### config.mk
export PLATFORM = asap7
export DESIGN_NAME = wb_crc32_flat
export DESIGN_NICKNAME = d
export VERILOG_FILES = /design/src/rtl/wb_crc32_if.sv /design/src/rtl/wb_crc32.sv /design/src/flat_wrapper.sv
export SDC_FILE = /design/constraint.sdc
export NUM_CORES = 1
export LEC_CHECK = 0
export BUFFER_PORTS_ARGS = -buffer_cell BUFx2_ASAP7_75t_R
export CAP_MARGIN = 10
export CORE_ASPECT_RATIO = 0.6
export CORE_MARGIN = 1
export CORE_UTILIZATION = 40
export CORNER = TC
export DETAILED_ROUTE_END_ITERATION = 10
export PLACE_DENSITY = 0.69
export RECOVER_POWER = 100
export SYNTH_ARGS = -nofsm -noshare
export SYNTH_HDL_FRONTEND = slang
export SYNTH_SLANG_ARGS = --single-unit
export TNS_END_PERCENT = 30
### constraint.sdc
# times in ps, capacitances in fF
create_clock -name clk -period 445 [get_ports clk]
set_input_delay 22.25 -clock clk [delete_from_list [all_inputs] [get_ports clk]]
set_output_delay 22.25 -clock clk [all_outputs]
set_load 3 [all_outputs]
### src/rtl/wb_crc32_if.sv
// Wishbone B4 pipelined bus bundle for the wb_crc32 slave.
// The master drives the request; the slave returns data, ack, stall and err.
interface wb_crc32_if;
  logic        wb_cyc;
  logic        wb_stb;
  logic        wb_we;
  logic [31:0] wb_adr;
  logic [3:0]  wb_sel;
  logic [31:0] wb_dat_i;
  logic [31:0] wb_dat_o;
  logic        wb_ack;
  logic        wb_stall;
  logic        wb_err;

  modport master (
    output wb_cyc, wb_stb, wb_we, wb_adr, wb_sel, wb_dat_i,
    input  wb_dat_o, wb_ack, wb_stall, wb_err
  );

  modport slave (
    input  wb_cyc, wb_stb, wb_we, wb_adr, wb_sel, wb_dat_i,
    output wb_dat_o, wb_ack, wb_stall, wb_err
  );
endinterface

### src/rtl/wb_crc32.sv
// Wishbone B4 pipelined CRC-32 (IEEE 802.3, reflected) accelerator slave.
// Define WB_CRC32_FAST_EN to fold one byte per cycle instead of one bit per cycle.
module wb_crc32 #(
  parameter logic [31:0] POLY    = 32'hEDB88320,
  parameter logic [31:0] INIT    = 32'hFFFFFFFF,
  parameter logic [31:0] XOR_OUT = 32'hFFFFFFFF
) (
  input  logic        clk,
  input  logic        rst_n,
  wb_crc32_if.slave   wb
);

  typedef enum logic {S_IDLE, S_SHIFT} state_t;

  state_t      r_state;
  logic [31:0] r_crc;
  logic [31:0] r_data;
  logic [3:0]  r_sel;
  logic [15:0] r_cnt;
  logic        r_busy;
  logic        r_ack;
  logic [31:0] r_dat_o;
`ifndef WB_CRC32_FAST_EN
  logic [2:0]  r_bit;
`endif

  logic        w_stall;
  logic        w_accept;
  logic [1:0]  w_reg;
  logic [1:0]  w_idx;
  logic [7:0]  w_byte;
  logic [3:0]  w_sel_next;
  logic        w_unused;

  function automatic logic [31:0] crc_bit(input logic [31:0] c, input logic d);
    return (c >> 1) ^ (POLY & {32{c[0] ^ d}});
  endfunction

  function automatic logic [31:0] crc_byte(input logic [31:0] c, input logic [7:0] b);
    logic [31:0] t;
    t = c;
    for (int i = 0; i < 8; i++) t = crc_bit(t, b[i]);
    return t;
  endfunction

  function automatic logic [1:0] first_sel(input logic [3:0] s);
    if (s[0])      return 2'd0;
    else if (s[1]) return 2'd1;
    else if (s[2]) return 2'd2;
    else           return 2'd3;
  endfunction

  assign w_reg      = wb.wb_adr[3:2];
  // STAT reads are the only requests served while the engine is busy.
  assign w_stall    = r_busy & wb.wb_cyc & wb.wb_stb & ~(~wb.wb_we & (w_reg == 2'd3));
  assign w_accept   = wb.wb_cyc & wb.wb_stb & ~w_stall;
  assign w_idx      = first_sel(r_sel);
  assign w_byte     = r_data[{w_idx, 3'b000} +: 8];
  assign w_sel_next = r_sel & ~(4'b0001 << w_idx);
  assign w_unused   = ^{wb.wb_adr[31:4], wb.wb_adr[1:0]};

  assign wb.wb_stall = w_stall;
  assign wb.wb_ack   = r_ack;
  assign wb.wb_dat_o = r_dat_o;
  assign wb.wb_err   = 1'b0;

  always_ff @(posedge clk) begin
    if (w_accept && wb.wb_we && (w_reg == 2'd1) && (wb.wb_sel != 4'h0))
      r_data <= wb.wb_dat_i;
  end

  always_ff @(posedge clk or negedge rst_n) begin
    if (!rst_n) begin
      r_state <= S_IDLE;
      r_crc   <= INIT;
      r_sel   <= 4'h0;
      r_cnt   <= 16'h0;
      r_busy  <= 1'b0;
      r_ack   <= 1'b0;
      r_dat_o <= 32'h0;
`ifndef WB_CRC32_FAST_EN
      r_bit   <= 3'd0;
`endif
    end else begin
      r_ack   <= w_accept;
      r_dat_o <= 32'h0;

      if (w_accept) begin
        if (wb.wb_we) begin
          case (w_reg)
            2'd0: if (wb.wb_dat_i[0]) begin
              r_crc <= INIT;
              r_cnt <= 16'h0;
            end
            2'd1: if (wb.wb_sel != 4'h0) begin
              r_sel   <= wb.wb_sel;
              r_state <= S_SHIFT;
              r_busy  <= 1'b1;
`ifndef WB_CRC32_FAST_EN
              r_bit   <= 3'd0;
`endif
            end
            2'd2: r_crc <= wb.wb_dat_i;
            default: ;
          endcase
        end else begin
          case (w_reg)
            2'd2:    r_dat_o <= r_crc ^ XOR_OUT;
            2'd3:    r_dat_o <= {r_cnt, 15'h0, r_busy};
            default: r_dat_o <= 32'h0;
          endcase
        end
      end

      // Writes stall while shifting, so the engine never races a bus write.
      if (r_state == S_SHIFT) begin
`ifdef WB_CRC32_FAST_EN
        r_crc <= crc_byte(r_crc, w_byte);
        r_cnt <= r_cnt + 16'd1;
        r_sel <= w_sel_next;
        if (w_sel_next == 4'h0) begin
          r_state <= S_IDLE;
          r_busy  <= 1'b0;
        end
`else
        r_crc <= crc_bit(r_crc, w_byte[r_bit]);
        r_bit <= r_bit + 3'd1;
        if (r_bit == 3'd7) begin
          r_cnt <= r_cnt + 16'd1;
          r_sel <= w_sel_next;
          if (w_sel_next == 4'h0) begin
            r_state <= S_IDLE;
            r_busy  <= 1'b0;
          end
        end
`endif
      end
    end
  end

endmodule
### src/flat_wrapper.sv
// flat-port wrapper written by rule: the top's interface ports become plain ports
module wb_crc32_flat 
#(
  parameter logic [31:0] POLY    = 32'hEDB88320,
  parameter logic [31:0] INIT    = 32'hFFFFFFFF,
  parameter logic [31:0] XOR_OUT = 32'hFFFFFFFF
)
  (clk, rst_n, wb_wb_cyc, wb_wb_stb, wb_wb_we, wb_wb_adr, wb_wb_sel, wb_wb_dat_i, wb_wb_dat_o, wb_wb_ack, wb_wb_stall, wb_wb_err);
  wb_crc32_if wb_i ();
  input  logic clk;
  input  logic rst_n;
  input wire logic [$bits(wb_i.wb_cyc)-1:0] wb_wb_cyc;
  input wire logic [$bits(wb_i.wb_stb)-1:0] wb_wb_stb;
  input wire logic [$bits(wb_i.wb_we)-1:0] wb_wb_we;
  input wire logic [$bits(wb_i.wb_adr)-1:0] wb_wb_adr;
  input wire logic [$bits(wb_i.wb_sel)-1:0] wb_wb_sel;
  input wire logic [$bits(wb_i.wb_dat_i)-1:0] wb_wb_dat_i;
  output wire logic [$bits(wb_i.wb_dat_o)-1:0] wb_wb_dat_o;
  output wire logic [$bits(wb_i.wb_ack)-1:0] wb_wb_ack;
  output wire logic [$bits(wb_i.wb_stall)-1:0] wb_wb_stall;
  output wire logic [$bits(wb_i.wb_err)-1:0] wb_wb_err;
  assign wb_i.wb_cyc = wb_wb_cyc;
  assign wb_i.wb_stb = wb_wb_stb;
  assign wb_i.wb_we = wb_wb_we;
  assign wb_i.wb_adr = wb_wb_adr;
  assign wb_i.wb_sel = wb_wb_sel;
  assign wb_i.wb_dat_i = wb_wb_dat_i;
  assign wb_wb_dat_o = wb_i.wb_dat_o;
  assign wb_wb_ack = wb_i.wb_ack;
  assign wb_wb_stall = wb_i.wb_stall;
  assign wb_wb_err = wb_i.wb_err;
  wb_crc32 #(.POLY(POLY), .INIT(INIT), .XOR_OUT(XOR_OUT)) u_core (.clk(clk), .rst_n(rst_n), .wb(wb_i));
endmodule
### Word-level counts from Yosys, hierarchy flattened

Cells that the tools add are included.

* register bits after elaboration: 122
* bits of input ports: 73
* output and inout port bits: 35
* word-level logic and storage cells: 90

* mux-type cells: 44
* shift-type cells: 2
* reduce and logical (&&, ||, !) cells: 13
* $lt $le $gt $ge: 1
* eq/ne operators: 5
* bitwise logic cells: 14
* add/subtract/negate cells: 2

Operators with widths (count)
* $mux 32: 6
* $pmux 32 s2: 2
* $mux 16: 6
* $not 32->32: 1
* $shiftx 32x6->8: 1
* $xor 31x32->32: 1
* $mux 4: 6
* $add 16x1->16 const B: 1
* $mux 1: 16
* $mux 3: 5
* $reduce_and 4->1: 2
* $reduce_bool 2->1: 4
* $and 1x1->1: 6
* $and 4x4->4: 1
* $eq 2x2->1 const B: 2
* $logic_not 4->1: 1
* $lt 3x4->1 const B: 1
* $mux 2: 2
* $not 4->4: 1
* $reduce_bool 4->1: 1
* $shl 1x2->4 const A: 1
* $add 3x1->3 const B: 1
* $bmux 1 s3: 1
* $eq 3x3->1 const B: 1
* 7 further kinds: 11

### Longest topological paths before layout

Gate-level depths: netlist of run 1.

* depth after elaboration: 10
* depth in mapped cells: 11
* depth with buffers taken out: 7

### Worst setup path before layout of run 1

No wires, ideal clock.

* path type: reg2reg
* start: register u_core.r_bit[0]
* end: register u_core.r_cnt[15]
* arrival time: 387.9 ps
* cell stages (with the launch flop): 9
* setup time: 8.4 ps
* buffers on the path: 1
* data required time: 436.6 ps
* setup slack: 48.7 ps
* cells stage by stage: DFFASRHQNx1 > BUFx6f > OR5x1 > OR5x1 > OR3x1 > OR4x1 > OR2x2 > OA211x2 > AO21x2

* cells in the longest elaborated chain, start to end: 3

Ends and longest elaborated chain
* start, declared: line wb_crc32.sv:24 `logic [2:0] r_bit;`
* start signal, assigned: line wb_crc32.sv:127 `r_bit <= r_bit + 3'd1;`
* $eq 3x3->1: line wb_crc32.sv:128 `if (r_bit == 3'd7) begin`
* $mux 16: line wb_crc32.sv:128
* $mux 16: line wb_crc32.sv:116 `if (r_state == S_SHIFT) begin`
* end signal, assigned: line wb_crc32.sv:129 `r_cnt <= r_cnt + 16'd1;`
* end, declared: line wb_crc32.sv:19 `logic [15:0] r_cnt;`

No other way between the ends.
A chain may end at the register's enable or synchronous reset.

### Worst setup path in the final report of run 1

* start: register u_core.r_sel[0]
* end: register u_core.r_crc[5]

* cells in the longest elaborated chain, start to end: 7

Ends and longest elaborated chain
* start, declared: line wb_crc32.sv:18 `logic [3:0] r_sel;`
* start signal, assigned: line wb_crc32.sv:96 `r_sel <= wb.wb_sel;`
* start signal, assigned: line wb_crc32.sv:130 `r_sel <= w_sel_next;`
* $mux 2: line wb_crc32.sv:47 `if (s[0]) return 2'd0;`
* $shiftx 32x6->8: line wb_crc32.sv:58 `assign w_byte = r_data[{w_idx, 3'b000} +: 8];`
* $bmux 1 s3: line wb_crc32.sv:126 `r_crc <= crc_bit(r_crc, w_byte[r_bit]);`
* $mux 1 (not written as such): line wb_crc32.sv:126
* $xor 1x1->1: line wb_crc32.sv:36 `return (c >> 1) ^ (POLY & {32{c[0] ^ d}});`
* $xor 31x32->32: line wb_crc32.sv:36
* $mux 32: line wb_crc32.sv:116
* end signal, assigned: line wb_crc32.sv:103 `2'd2: r_crc <= wb.wb_dat_i;`
* end signal, assigned: line wb_crc32.sv:126
* end, declared: line wb_crc32.sv:16 `logic [31:0] r_crc;`

No other way between the ends. The select of a mux whose other input is x is not followed.

==> metrics.txt, run 1 <==
Clk pin slew, worst setup/hold paths=16 ps; peak supply drop=0.00280 V; gr ovfl total=0; diodes inserted=0; GPL Wtd Cong=0.567; layout cell share with drive strength beyond 1=0.406; Rows=42; Die Span Y=13.5 microns; clock latency at the later pin of the worst-skew pair=86 ps; Core Region=217 sq um; initial core utilization=0.407; final net count=963; relative slew slack=-0.0905; Required @ worst endpoint=522 ps; ANT nets after route=0; GR Util M4=0.0354; routed len/inst=2.07 microns; Period minus WS final=413 ps; Root Buffer=BUFx4; Num CTS Buffers=17; final max-slew violation count=65; FMAX=2420 MHz; Die W=21.2 microns; critical-path maximum fanout=15; # H-tree levels=4; Final period util=0.929; die area=286 sq um; GRT Util Overall=0.0889; Final Hold Fails=0; Hold Crit Class=in2reg; Port Buffer Count=76; synthesized area=88.2 sq um; CP arrival=490 ps; Most used DFF post-synth=DFFASRHQNx1; failing checks=max-slew violations; worst-margin pin slew=349 ps; M2 usage=0.228; via count=6728; I/O Pins=108; Setup Crit Path Kind=reg2reg; commonest cells after routing, fill and taps aside=BUFx2 (193), DFFASRHQNx1 (90), TIEHIx1 (90); first-pass GRT wire length=3140 microns; commonest non-fill, non-tap cell in the layout=BUFx2; status=finished, violations left; detailed-route DRC error count=0; Via density=6.82; M3 usage=0.152; max cap viols=0; leakage power=98.9 nW; YS warnings=1; sequential area share after synthesis=0.493; gr busiest metal=M2; final wirelength=2050 microns; number of gates resized after CTS=0; power consumption=0.618 mW; register bit count reported by yosys=122; P&R area growth vs syn=28.2%; CP Capture Type=register; post-synth cell types=32; final setup vio count=0; Post-Syn Area per Cell=0.143 sq um; fraction of registers with async set/reset=0.738; CTS Buffer Depth=2; Post-Synthesis Cells=618; CTS tree=done; Power Dens Cells=5470 nW/um^2; vias in the first global route=5995; largest net degree at the start of global routing=65; clock sink total=122; RSZ-0062 raised after global routing=no; DRT iter0 DRCs=243; post-CTS setup buffer count=0; setup tns final=0 ps; clk_skew=6.56 ps; startpoint type of the worst setup path=register; number of iterations in the first detailed-routing pass=4; dpl hpwl=1450 microns
-- per-stage QoR --
stage	util	instances	area (sq um)	hold slack (ps)	worst slack, ps
floorplan	-	707	92.0	-4.42	48.7
global route	0.521	987	113	1.82	23.2
finish	0.521	987	113	2.69	31.6
detailed placement	0.455	845	98.7	49.7	49.2
global placement	0.455	845	98.7	50.2	52.9
CTS	0.522	986	113	0.785	44.1
-- cell type report --
type	instances	area [sq um]
Tie cell	91	3.98
Fill cell	1085	104
Tap cell	84	2.45
Multi-Input combinational cell	368	37.9
Timing Repair Buffer	203	15.1
Sequential cell	122	43.4
Clock inverter	15	3.02
Inverter	87	3.81
Clock buffer	17	3.37
-- logic make-up (layout without fill, tap and decap cells) --
kind of cell             count (synthesis)  in the layout  share of synthesized area
AND/OR/NAND/NOR                        199            199                      0.202
AO/OA/AOI/OAI                          140            140                      0.175
buffers and inverters                  126            322                     0.0764
flip-flops                             122            122                      0.493
XOR/XNOR                                28             28                     0.0509
other                                    2             91                   0.000992
adder cells (fa/ha/maj)                  1              1                    0.00149
-- synthesized netlist by cell type (all sizes together) (2+ instances only) --
cell type,number,area [sq um]
DFFASRHQN,90,34.1
INV,87,3.81
AO21,56,4.91
NAND2,49,4.29
OA211,49,5.72
BUF,39,2.93
AND3,34,2.97
DFFHQN,32,9.33
AND2,28,2.45
NOR2,28,2.45
OR3,24,2.10
OR2,14,1.22
XNOR2,14,2.25
XOR2,14,2.25
OAI21,11,1.28
AND4,10,1.02
OA21,8,0.816
OR4,8,0.816
AOI221,6,1.22
OR5,4,0.467
AO32,3,0.350
AO22,2,0.262
OA222,2,0.350
-- critical path: stages (launching register included) --
cell and delay [ps]:
DFFASRHQNx1 70, BUFx2 53, AND4x1 39, AO31x2 25, OR4x1 18, AND4x1 31
AO21x1 57, BUFx6f 38, XNOR2x2 37, OA211x2 31
-- final timing paths --
check	depth (start not counted)	to	slack, ps	from
setup / recovery	9	u_core.r_crc[5]$_DFFE_PN1P_	32	u_core.r_sel[0]$_DFF_PN0_
hold / removal	5	u_core.r_crc[25]$_DFFE_PN1P_	3	wb_wb_dat_i[25]
setup reg to reg	9	u_core.r_crc[5]$_DFFE_PN1P_	32	u_core.r_sel[0]$_DFF_PN0_
hold reg to reg	1	u_core.wb.wb_dat_o[11]$_DFF_PN0_	61	u_core.r_crc[11]$_DFFE_PN1P_
max in group asynchronous	4	u_core.wb.wb_dat_o[23]$_DFF_PN0_	236	rst_n
min in group asynchronous	3	u_core.r_cnt[1]$_DFF_PN0_	38	rst_n
-- power breakdown --
part	internal, mW	switching [mW]	total (mW)	leakage [nW]
Combinational	0.0166	0.0236	0.0403	71.5
Clock	0.182	0.174	0.356	7.36
Sequential	0.222	0.0000897	0.222	20.0
-- state kept, by name, indices dropped and copies added, names as in the netlist --
| register | count |
|---|---|
| u_core.wb.wb_dat_o | 32 |
| u_core.r_sel | 4 |
| u_core.r_crc | 32 |
| u_core.r_cnt | 16 |
| u_core.wb.wb_ack | 1 |
| u_core.r_bit | 3 |
| u_core.r_busy | 1 |
| u_core.r_data | 32 |
| u_core.r_state | 1 |
-- routing by layer --
| layer | wire length, microns | share of wire | vias up |
|---|---|---|---|
| M1 | - | - | 2515 |
| M2 | 839 | 0.41 | 3632 |
| M3 | 856 | 0.42 | 517 |
| M4 | 288 | 0.14 | 64 |
| M5 | 63 | 0.031 | 0 |
| M6 | 0 | 0 | 0 |
| M7 | 0 | 0 | - |
-- timing repair --
action,CTS,global route
setup endpoints to repair,0,0
endpoints found under the hold margin,106,1
hold buffers,109,1
(Power assumes the default switching activity.)
==> inputs of run 2 (changes only) <==
- CORE_ASPECT_RATIO: 0.6 -> 1.4
==> metrics.txt, run 2 (synthesis gave the netlist of run 1 again) <==
status=complete, no violations (was finished, violations left); Critical Path End=u_core.r_data[24]$_DFFE_PP_ (was u_core.r_crc[5]$_DFFE_PN1P_); diodes inserted=0 (unchanged); FF-to-FF setup slack=29 ps (was 32 ps); Clk pin slew, worst setup/hold paths=14 ps (was 16 ps); Num CTS Buffers=17 (unchanged); slowest stage delay, CP=88 ps (was 70 ps); Final period util=0.934 (was 0.929); CTS tree=done (unchanged); FMAX=2410 MHz (was 2420 MHz); Hold Crit Class=in2reg (unchanged); DRT iter0 DRCs=179 (was 243); post-route cell area=113 sq um (about the same); Clock power frac=0.564 (was 0.576); Root Buffer=BUFx4 (unchanged); switching share of power=0.264 (was 0.320); relative slew slack=0.282 (was -0.0905); Final Hold Fails=0 (unchanged); Net Sw Power=0.159 mW (was 0.197 mW); Rows=64 (was 42); max cap viols=0 (unchanged); GPL Wtd Cong=0.543 (was 0.567); startpoint type of the worst setup path=register (unchanged); P&R area growth vs syn=27.8% (was 28.2%); leakage power=97.7 nW (was 98.9 nW); peak supply drop=0.00172 V (was 0.00280 V); ANT nets after route=0 (unchanged); final net count=962 (was 963); CP Capture Type=register (unchanged); commonest non-fill, non-tap cell in the layout=BUFx2 (unchanged); gr ovfl total=0 (unchanged); Core Region=216 sq um (was 217 sq um); critical path's slowest cell=BUFx2 (was DFFASRHQNx1); Via density=6.28 (was 6.82); I/O Pins=108 (unchanged); internal power=0.443 mW (was 0.420 mW); RSZ-0062 raised after global routing=no (unchanged); # H-tree levels=4 (unchanged); Gate power share=0.067 (was 0.065); CP dominant cell by count=BUFx2 (was AND4x1); largest net degree at the start of global routing=49 (was 65); Die Span Y=19.6 microns (was 13.5 microns); register share of total power=0.370 (was 0.359); post-CTS setup buffer count=0 (unchanged); critical-path maximum fanout=42 (was 15); via count=6465 (was 6728); first-pass GRT wire length=3030 microns (was 3140 microns); Period minus WS final=416 ps (was 413 ps); CTS Buffer Depth=2 (unchanged); clock sink total=122 (unchanged); Die W=14.5 microns (was 21.2 microns); initial core utilization=0.409 (was 0.407); detailed-route DRC error count=0 (unchanged); clock latency at the later pin of the worst-skew pair=85 ps (was 86 ps); worst-margin pin slew=230 ps (was 349 ps); clk_skew=6.64 ps (was 6.56 ps); power consumption=0.602 mW (was 0.618 mW); CP arrival=493 ps (was 490 ps); number of gates resized after CTS=0 (unchanged); final max-slew violation count=0 (was 65); final setup vio count=0 (unchanged); GRT Util Overall=0.0836 (was 0.0889); Cell Area, Placed=99.7 sq um (was 98.7 sq um); Required @ worst endpoint=522 ps (about the same); crit path from=u_core.r_busy$_DFF_PN0_ (was u_core.r_sel[0]$_DFF_PN0_); final wirelength=1870 microns (was 2050 microns); number of iterations in the first detailed-routing pass=4 (unchanged); layout cell share with drive strength beyond 1=0.406 (about the same); commonest cells after routing, fill and taps aside=BUFx2 (197), DFFASRHQNx1 (90), TIEHIx1 (90) (was BUFx2 (193), DFFASRHQNx1 (90), TIEHIx1 (90)); Power Dens Cells=5340 nW/um^2 (was 5470 nW/um^2); setup tns final=0 ps (unchanged); Port Buffer Count=76 (unchanged); r2r startpoint=u_core.r_busy$_DFF_PN0_ (was u_core.r_sel[0]$_DFF_PN0_); FF-to-FF End=u_core.r_data[24]$_DFFE_PP_ (was u_core.r_crc[5]$_DFFE_PN1P_); vias in the first global route=6091 (was 5995); number of cells on the worst reg-to-reg path=7 (was 9); die area=285 sq um (was 286 sq um); Setup Crit Path Kind=reg2reg (unchanged); routed len/inst=1.82 microns (was 2.07 microns); dpl hpwl=1340 microns (was 1450 microns); critical-path cell list=AND4x1 -> AND3x1 -> AND2x2 -> BUFx2 -> NOR2x1 -> AO21x1 -> BUFx2 (was BUFx2 -> AND4x1 -> AO31x2 -> OR4x1 -> AND4x1 -> AO21x1 -> BUFx6f -> XNOR2x2 -> OA211x2)
[run 2: layer usage]
metal | GRT usage | wire length, microns
M2 | 0.181 | 664
M3 | 0.175 | 972
M4 | 0.0241 | 173
M5 | 0.0278 | 61
M6 | 0 | 0
M7 | 0 | 0
[run 2: worst min path at each step]
stage / start / to / cells past startpoint
finish: wb_wb_dat_i[14] / u_core.r_crc[14]$_DFFE_PN1P_ / 5
global route: wb_wb_dat_i[28] / u_core.r_crc[28]$_DFFE_PN1P_ / 5
CTS: wb_wb_dat_i[25] / u_core.r_crc[25]$_DFFE_PN1P_ / 5
detailed placement: rst_n / u_core.r_sel[2]$_DFF_PN0_ / 1
global placement: rst_n / u_core.r_sel[2]$_DFF_PN0_ / 1
floorplan: rst_n / u_core.r_crc[0]$_DFFE_PN1P_ / 0
[run 2: repair_timing]
item                                    CTS  global route
endpoints found under the setup margin    0             0
hold endpoints to repair                110             4
hold buffers                            109             4
[run 2: metrics by stage]
stage / std cells / worst slack [ps] / hold WS [ps] / utilization
floorplan: 707 / 48.7 / -4.42 / -
global placement: 885 / 49.1 / 47.7 / 0.462
detailed placement: 885 / 46.7 / 48.8 / 0.462
CTS: 1026 / 43.2 / 0.892 / 0.522
global route: 1030 / 17.7 / 0.303 / 0.523
finish: 1030 / 29.3 / 3.23 / 0.523
[run 2: critical path, delay by kind of cell, from the launching register on]
| kind | cells | cell delay (ps) |
|---|---|---|
| DFF | 1 | 73 |
| AOI/OAI and AO/OA | 1 | 29 |
| and+or+nand+nor | 4 | 184 |
| buffers and inverters | 2 | 109 |
[run 2: power by group through the flow]
stage | combinational, mW | clock [mW] | sequential, mW
global route | 0.0427 | 0.354 | 0.222
global placement | 0.0273 | 0 | 0.228
CTS | 0.0395 | 0.342 | 0.223
finish | 0.0401 | 0.340 | 0.223
detailed placement | 0.0273 | 0 | 0.228
floorplan | 0.0117 | 0 | 0.228
[run 2: area by class of cell]
type                       instances  area, sq um
fill                            1156          103
sequential                       122         43.4
multi-input combinational        368         37.9
timing repair buffer             202         14.8
clock buffer                      23         4.27
tie                               91         3.98
inverter                          87         3.81
tap                              128         3.73
clock inverter                     9        0.744
==> inputs of run 3 (changes only) <==
--- a/config.mk
+++ b/config.mk
@@ -14,2 +14,3 @@
 export DETAILED_ROUTE_END_ITERATION = 10
+export GPL_TIMING_DRIVEN = 0
 export PLACE_DENSITY = 0.69
==> constraint.sdc (replaced) <==
# times in ps, capacitances in fF
create_clock -name clk -period 445 [get_ports clk]
set_input_delay 66.75 -clock clk [delete_from_list [all_inputs] [get_ports clk]]
set_output_delay 66.75 -clock clk [all_outputs]
set_load 3 [all_outputs]
==> metrics.txt, run 3 (synthesis gave the netlist of run 1 again) <==
Cell Area, Placed=102 sq um (was 99.7 sq um); final setup vio count=0 (unchanged); Hold Crit Class=in2reg (unchanged); vias in the first global route=5671 (was 6091); worst-margin pin slew=199 ps (was 230 ps); first-pass GRT wire length=2920 microns (was 3030 microns); Top delay family on crit path=simple AND/OR/NAND/NOR gates (unchanged); max cap viols=0 (unchanged); WHS Path Cells=2 (was 5); detailed-route DRC error count=0 (unchanged); # H-tree levels=4 (unchanged); Hold Startpoint=wb_wb_dat_i[17] (was wb_wb_dat_i[14]); Hold Crit Endpoint=u_core.r_data[17]$_DFFE_PP_ (was u_core.r_crc[14]$_DFFE_PN1P_); dpl hpwl=1480 microns (was 1340 microns); number of iterations in the first detailed-routing pass=4 (unchanged); clk_skew=5.49 ps (was 6.64 ps); r2r startpoint=u_core.r_bit[1]$_DFFE_PN0P_ (was u_core.r_busy$_DFF_PN0_); I/O Pins=108 (unchanged); Clk pin slew, worst setup/hold paths=15 ps (was 14 ps); setup tns final=0 ps (unchanged); ANT nets after route=0 (unchanged); GRT Util Overall=0.0825 (was 0.0836); largest net degree at the start of global routing=39 (was 49); final wirelength=1870 microns (about the same); slowest stage delay, CP=71 ps (was 88 ps); layout cell share with drive strength beyond 1=0.346 (was 0.406); FF-to-FF setup slack=19 ps (was 29 ps); number of buffers and inverters on the critical path=1 (was 2); CP arrival=503 ps (was 493 ps); critical-path cell list=BUFx2 -> OR5x1 -> OR5x1 -> OR3x1 -> OR4x1 -> OR2x2 -> OA211x2 -> AO21x2 (was AND4x1 -> AND3x1 -> AND2x2 -> BUFx2 -> NOR2x1 -> AO21x1 -> BUFx2); Power Dens Cells=5750 nW/um^2 (was 5340 nW/um^2); routed len/inst=1.97 microns (was 1.82 microns); RSZ-0062 raised after global routing=no (unchanged); final max-slew violation count=0 (unchanged); critical path's slowest cell=OR5x1 (was BUFx2); FMAX=2350 MHz (was 2410 MHz); FF-to-FF End=u_core.r_cnt[15]$_DFF_PN0_ (was u_core.r_data[24]$_DFFE_PP_); clock sink total=122 (unchanged); Die Span Y=19.6 microns (unchanged); Root Buffer=BUFx4 (unchanged); via count=6034 (was 6465); post-route cell area=107 sq um (was 113 sq um); initial core utilization=0.409 (unchanged); startpoint type of the worst setup path=register (unchanged); critical-path maximum fanout=8 (was 42); commonest cells after routing, fill and taps aside=BUFx2 (118), DFFASRHQNx1 (90), TIEHIx1 (90) (was BUFx2 (197), DFFASRHQNx1 (90), TIEHIx1 (90)); P&R area growth vs syn=21.3% (was 27.8%); Required @ worst endpoint=522 ps (about the same); Via density=6.38 (was 6.28); commonest non-fill, non-tap cell in the layout=BUFx2 (unchanged); Num CTS Buffers=17 (unchanged); Die W=14.5 microns (unchanged); Period minus WS final=426 ps (was 416 ps); GPL Wtd Cong=0.572 (was 0.543); post-CTS setup buffer count=0 (unchanged); number of cells on the worst reg-to-reg path=8 (was 7); Final period util=0.957 (was 0.934); Port Buffer Count=76 (unchanged); Rows=64 (unchanged); DRT iter0 DRCs=161 (was 179); final net count=878 (was 962); Setup Crit Path Kind=reg2reg (unchanged); CP dominant cell by count=OR5x1 (was BUFx2); CTS Buffer Depth=2 (unchanged); CTS tree=done (unchanged); CP Capture Type=register (unchanged); Final Hold Fails=0 (unchanged); die area=285 sq um (unchanged); power consumption=0.615 mW (was 0.602 mW); relative slew slack=0.378 (was 0.282); peak supply drop=0.00193 V (was 0.00172 V); gr ovfl total=0 (unchanged); leakage power=92.1 nW (was 97.7 nW); diodes inserted=0 (unchanged); clock latency at the later pin of the worst-skew pair=85 ps (about the same); status=complete, no violations (unchanged); Core Region=216 sq um (unchanged)
-- run 3: how the worst max path moves through the flow --
stage | startpoint | to | cells past startpoint
floorplan | u_core.r_bit[0]$_DFFE_PN0P_ | u_core.r_cnt[15]$_DFF_PN0_ | 8
global placement | wb_wb_stb | u_core.r_crc[27]$_DFFE_PN1P_ | 10
detailed placement | wb_wb_stb | u_core.r_crc[24]$_DFFE_PN1P_ | 10
CTS | u_core.r_busy$_DFF_PN0_ | u_core.r_crc[24]$_DFFE_PN1P_ | 9
global route | u_core.r_bit[1]$_DFFE_PN0P_ | u_core.r_cnt[15]$_DFF_PN0_ | 8
finish | u_core.r_bit[1]$_DFFE_PN0P_ | u_core.r_cnt[15]$_DFF_PN0_ | 8
-- run 3: per-layer routing --
| metal | routed length [microns] | track usage | up-vias | share of wire |
|---|---|---|---|---|
| M2 | 645 | 0.175 | 3277 | 0.35 |
| M5 | 90 | 0.0350 | 0 | 0.048 |
| M3 | 950 | 0.169 | 349 | 0.51 |
| M6 | 0 | 0 | 0 | 0 |
| M7 | 0 | 0 | - | 0 |
| M4 | 181 | 0.0242 | 63 | 0.097 |
| M1 | - | - | 2345 | - |
-- run 3: per-stage QoR --
| step | instances | hold WS (ps) | setup WS (ps) | utilization |
|---|---|---|---|---|
| floorplan | 707 | 40.1 | 48.7 | - |
| CTS | 946 | 3.20 | 7.64 | 0.499 |
| global route | 946 | 1.04 | 8.66 | 0.496 |
| global placement | 911 | 64.8 | 5.77 | 0.470 |
| detailed placement | 913 | 64.9 | 7.19 | 0.474 |
| finish | 946 | 5.55 | 18.9 | 0.496 |
-- run 3: layout make-up --
cell class	instances	area, sq um
inverters	87	3.82
clock inverters	7	0.583
flip-flops and latches	122	43.4
plain buffers	39	2.92
fillers	1158	109
clock buffers	25	4.84
well taps	128	3.73
multi-input cells	368	37.9
tie cells	91	3.98
repair buffers	79	5.76
-- run 3: power breakdown --
group / switching (mW) / total (mW) / internal [mW]
Clock: 0.135 / 0.364 / 0.229
Sequential: 0.0000890 / 0.223 / 0.222
Combinational: 0.0198 / 0.0282 / 0.00827
Total: 0.155 / 0.615 / 0.460
-- run 3: timing repair --
item | in CTS | in global routing
gates resized for setup | 0 | 1
hold buffers | 1 | 0
endpoints found under the setup margin | 0 | 2
hold endpoints to repair | 10 | 0
-- run 3: worst reg2reg max path, stage by stage (launching register included) --
cell         delay [ps]
DFFASRHQNx1          56
BUFx2                33
OR5x1                63
OR5x1                73
OR3x1                52
OR4x1                50
OR2x2                32
OA211x2              33
AO21x2               26
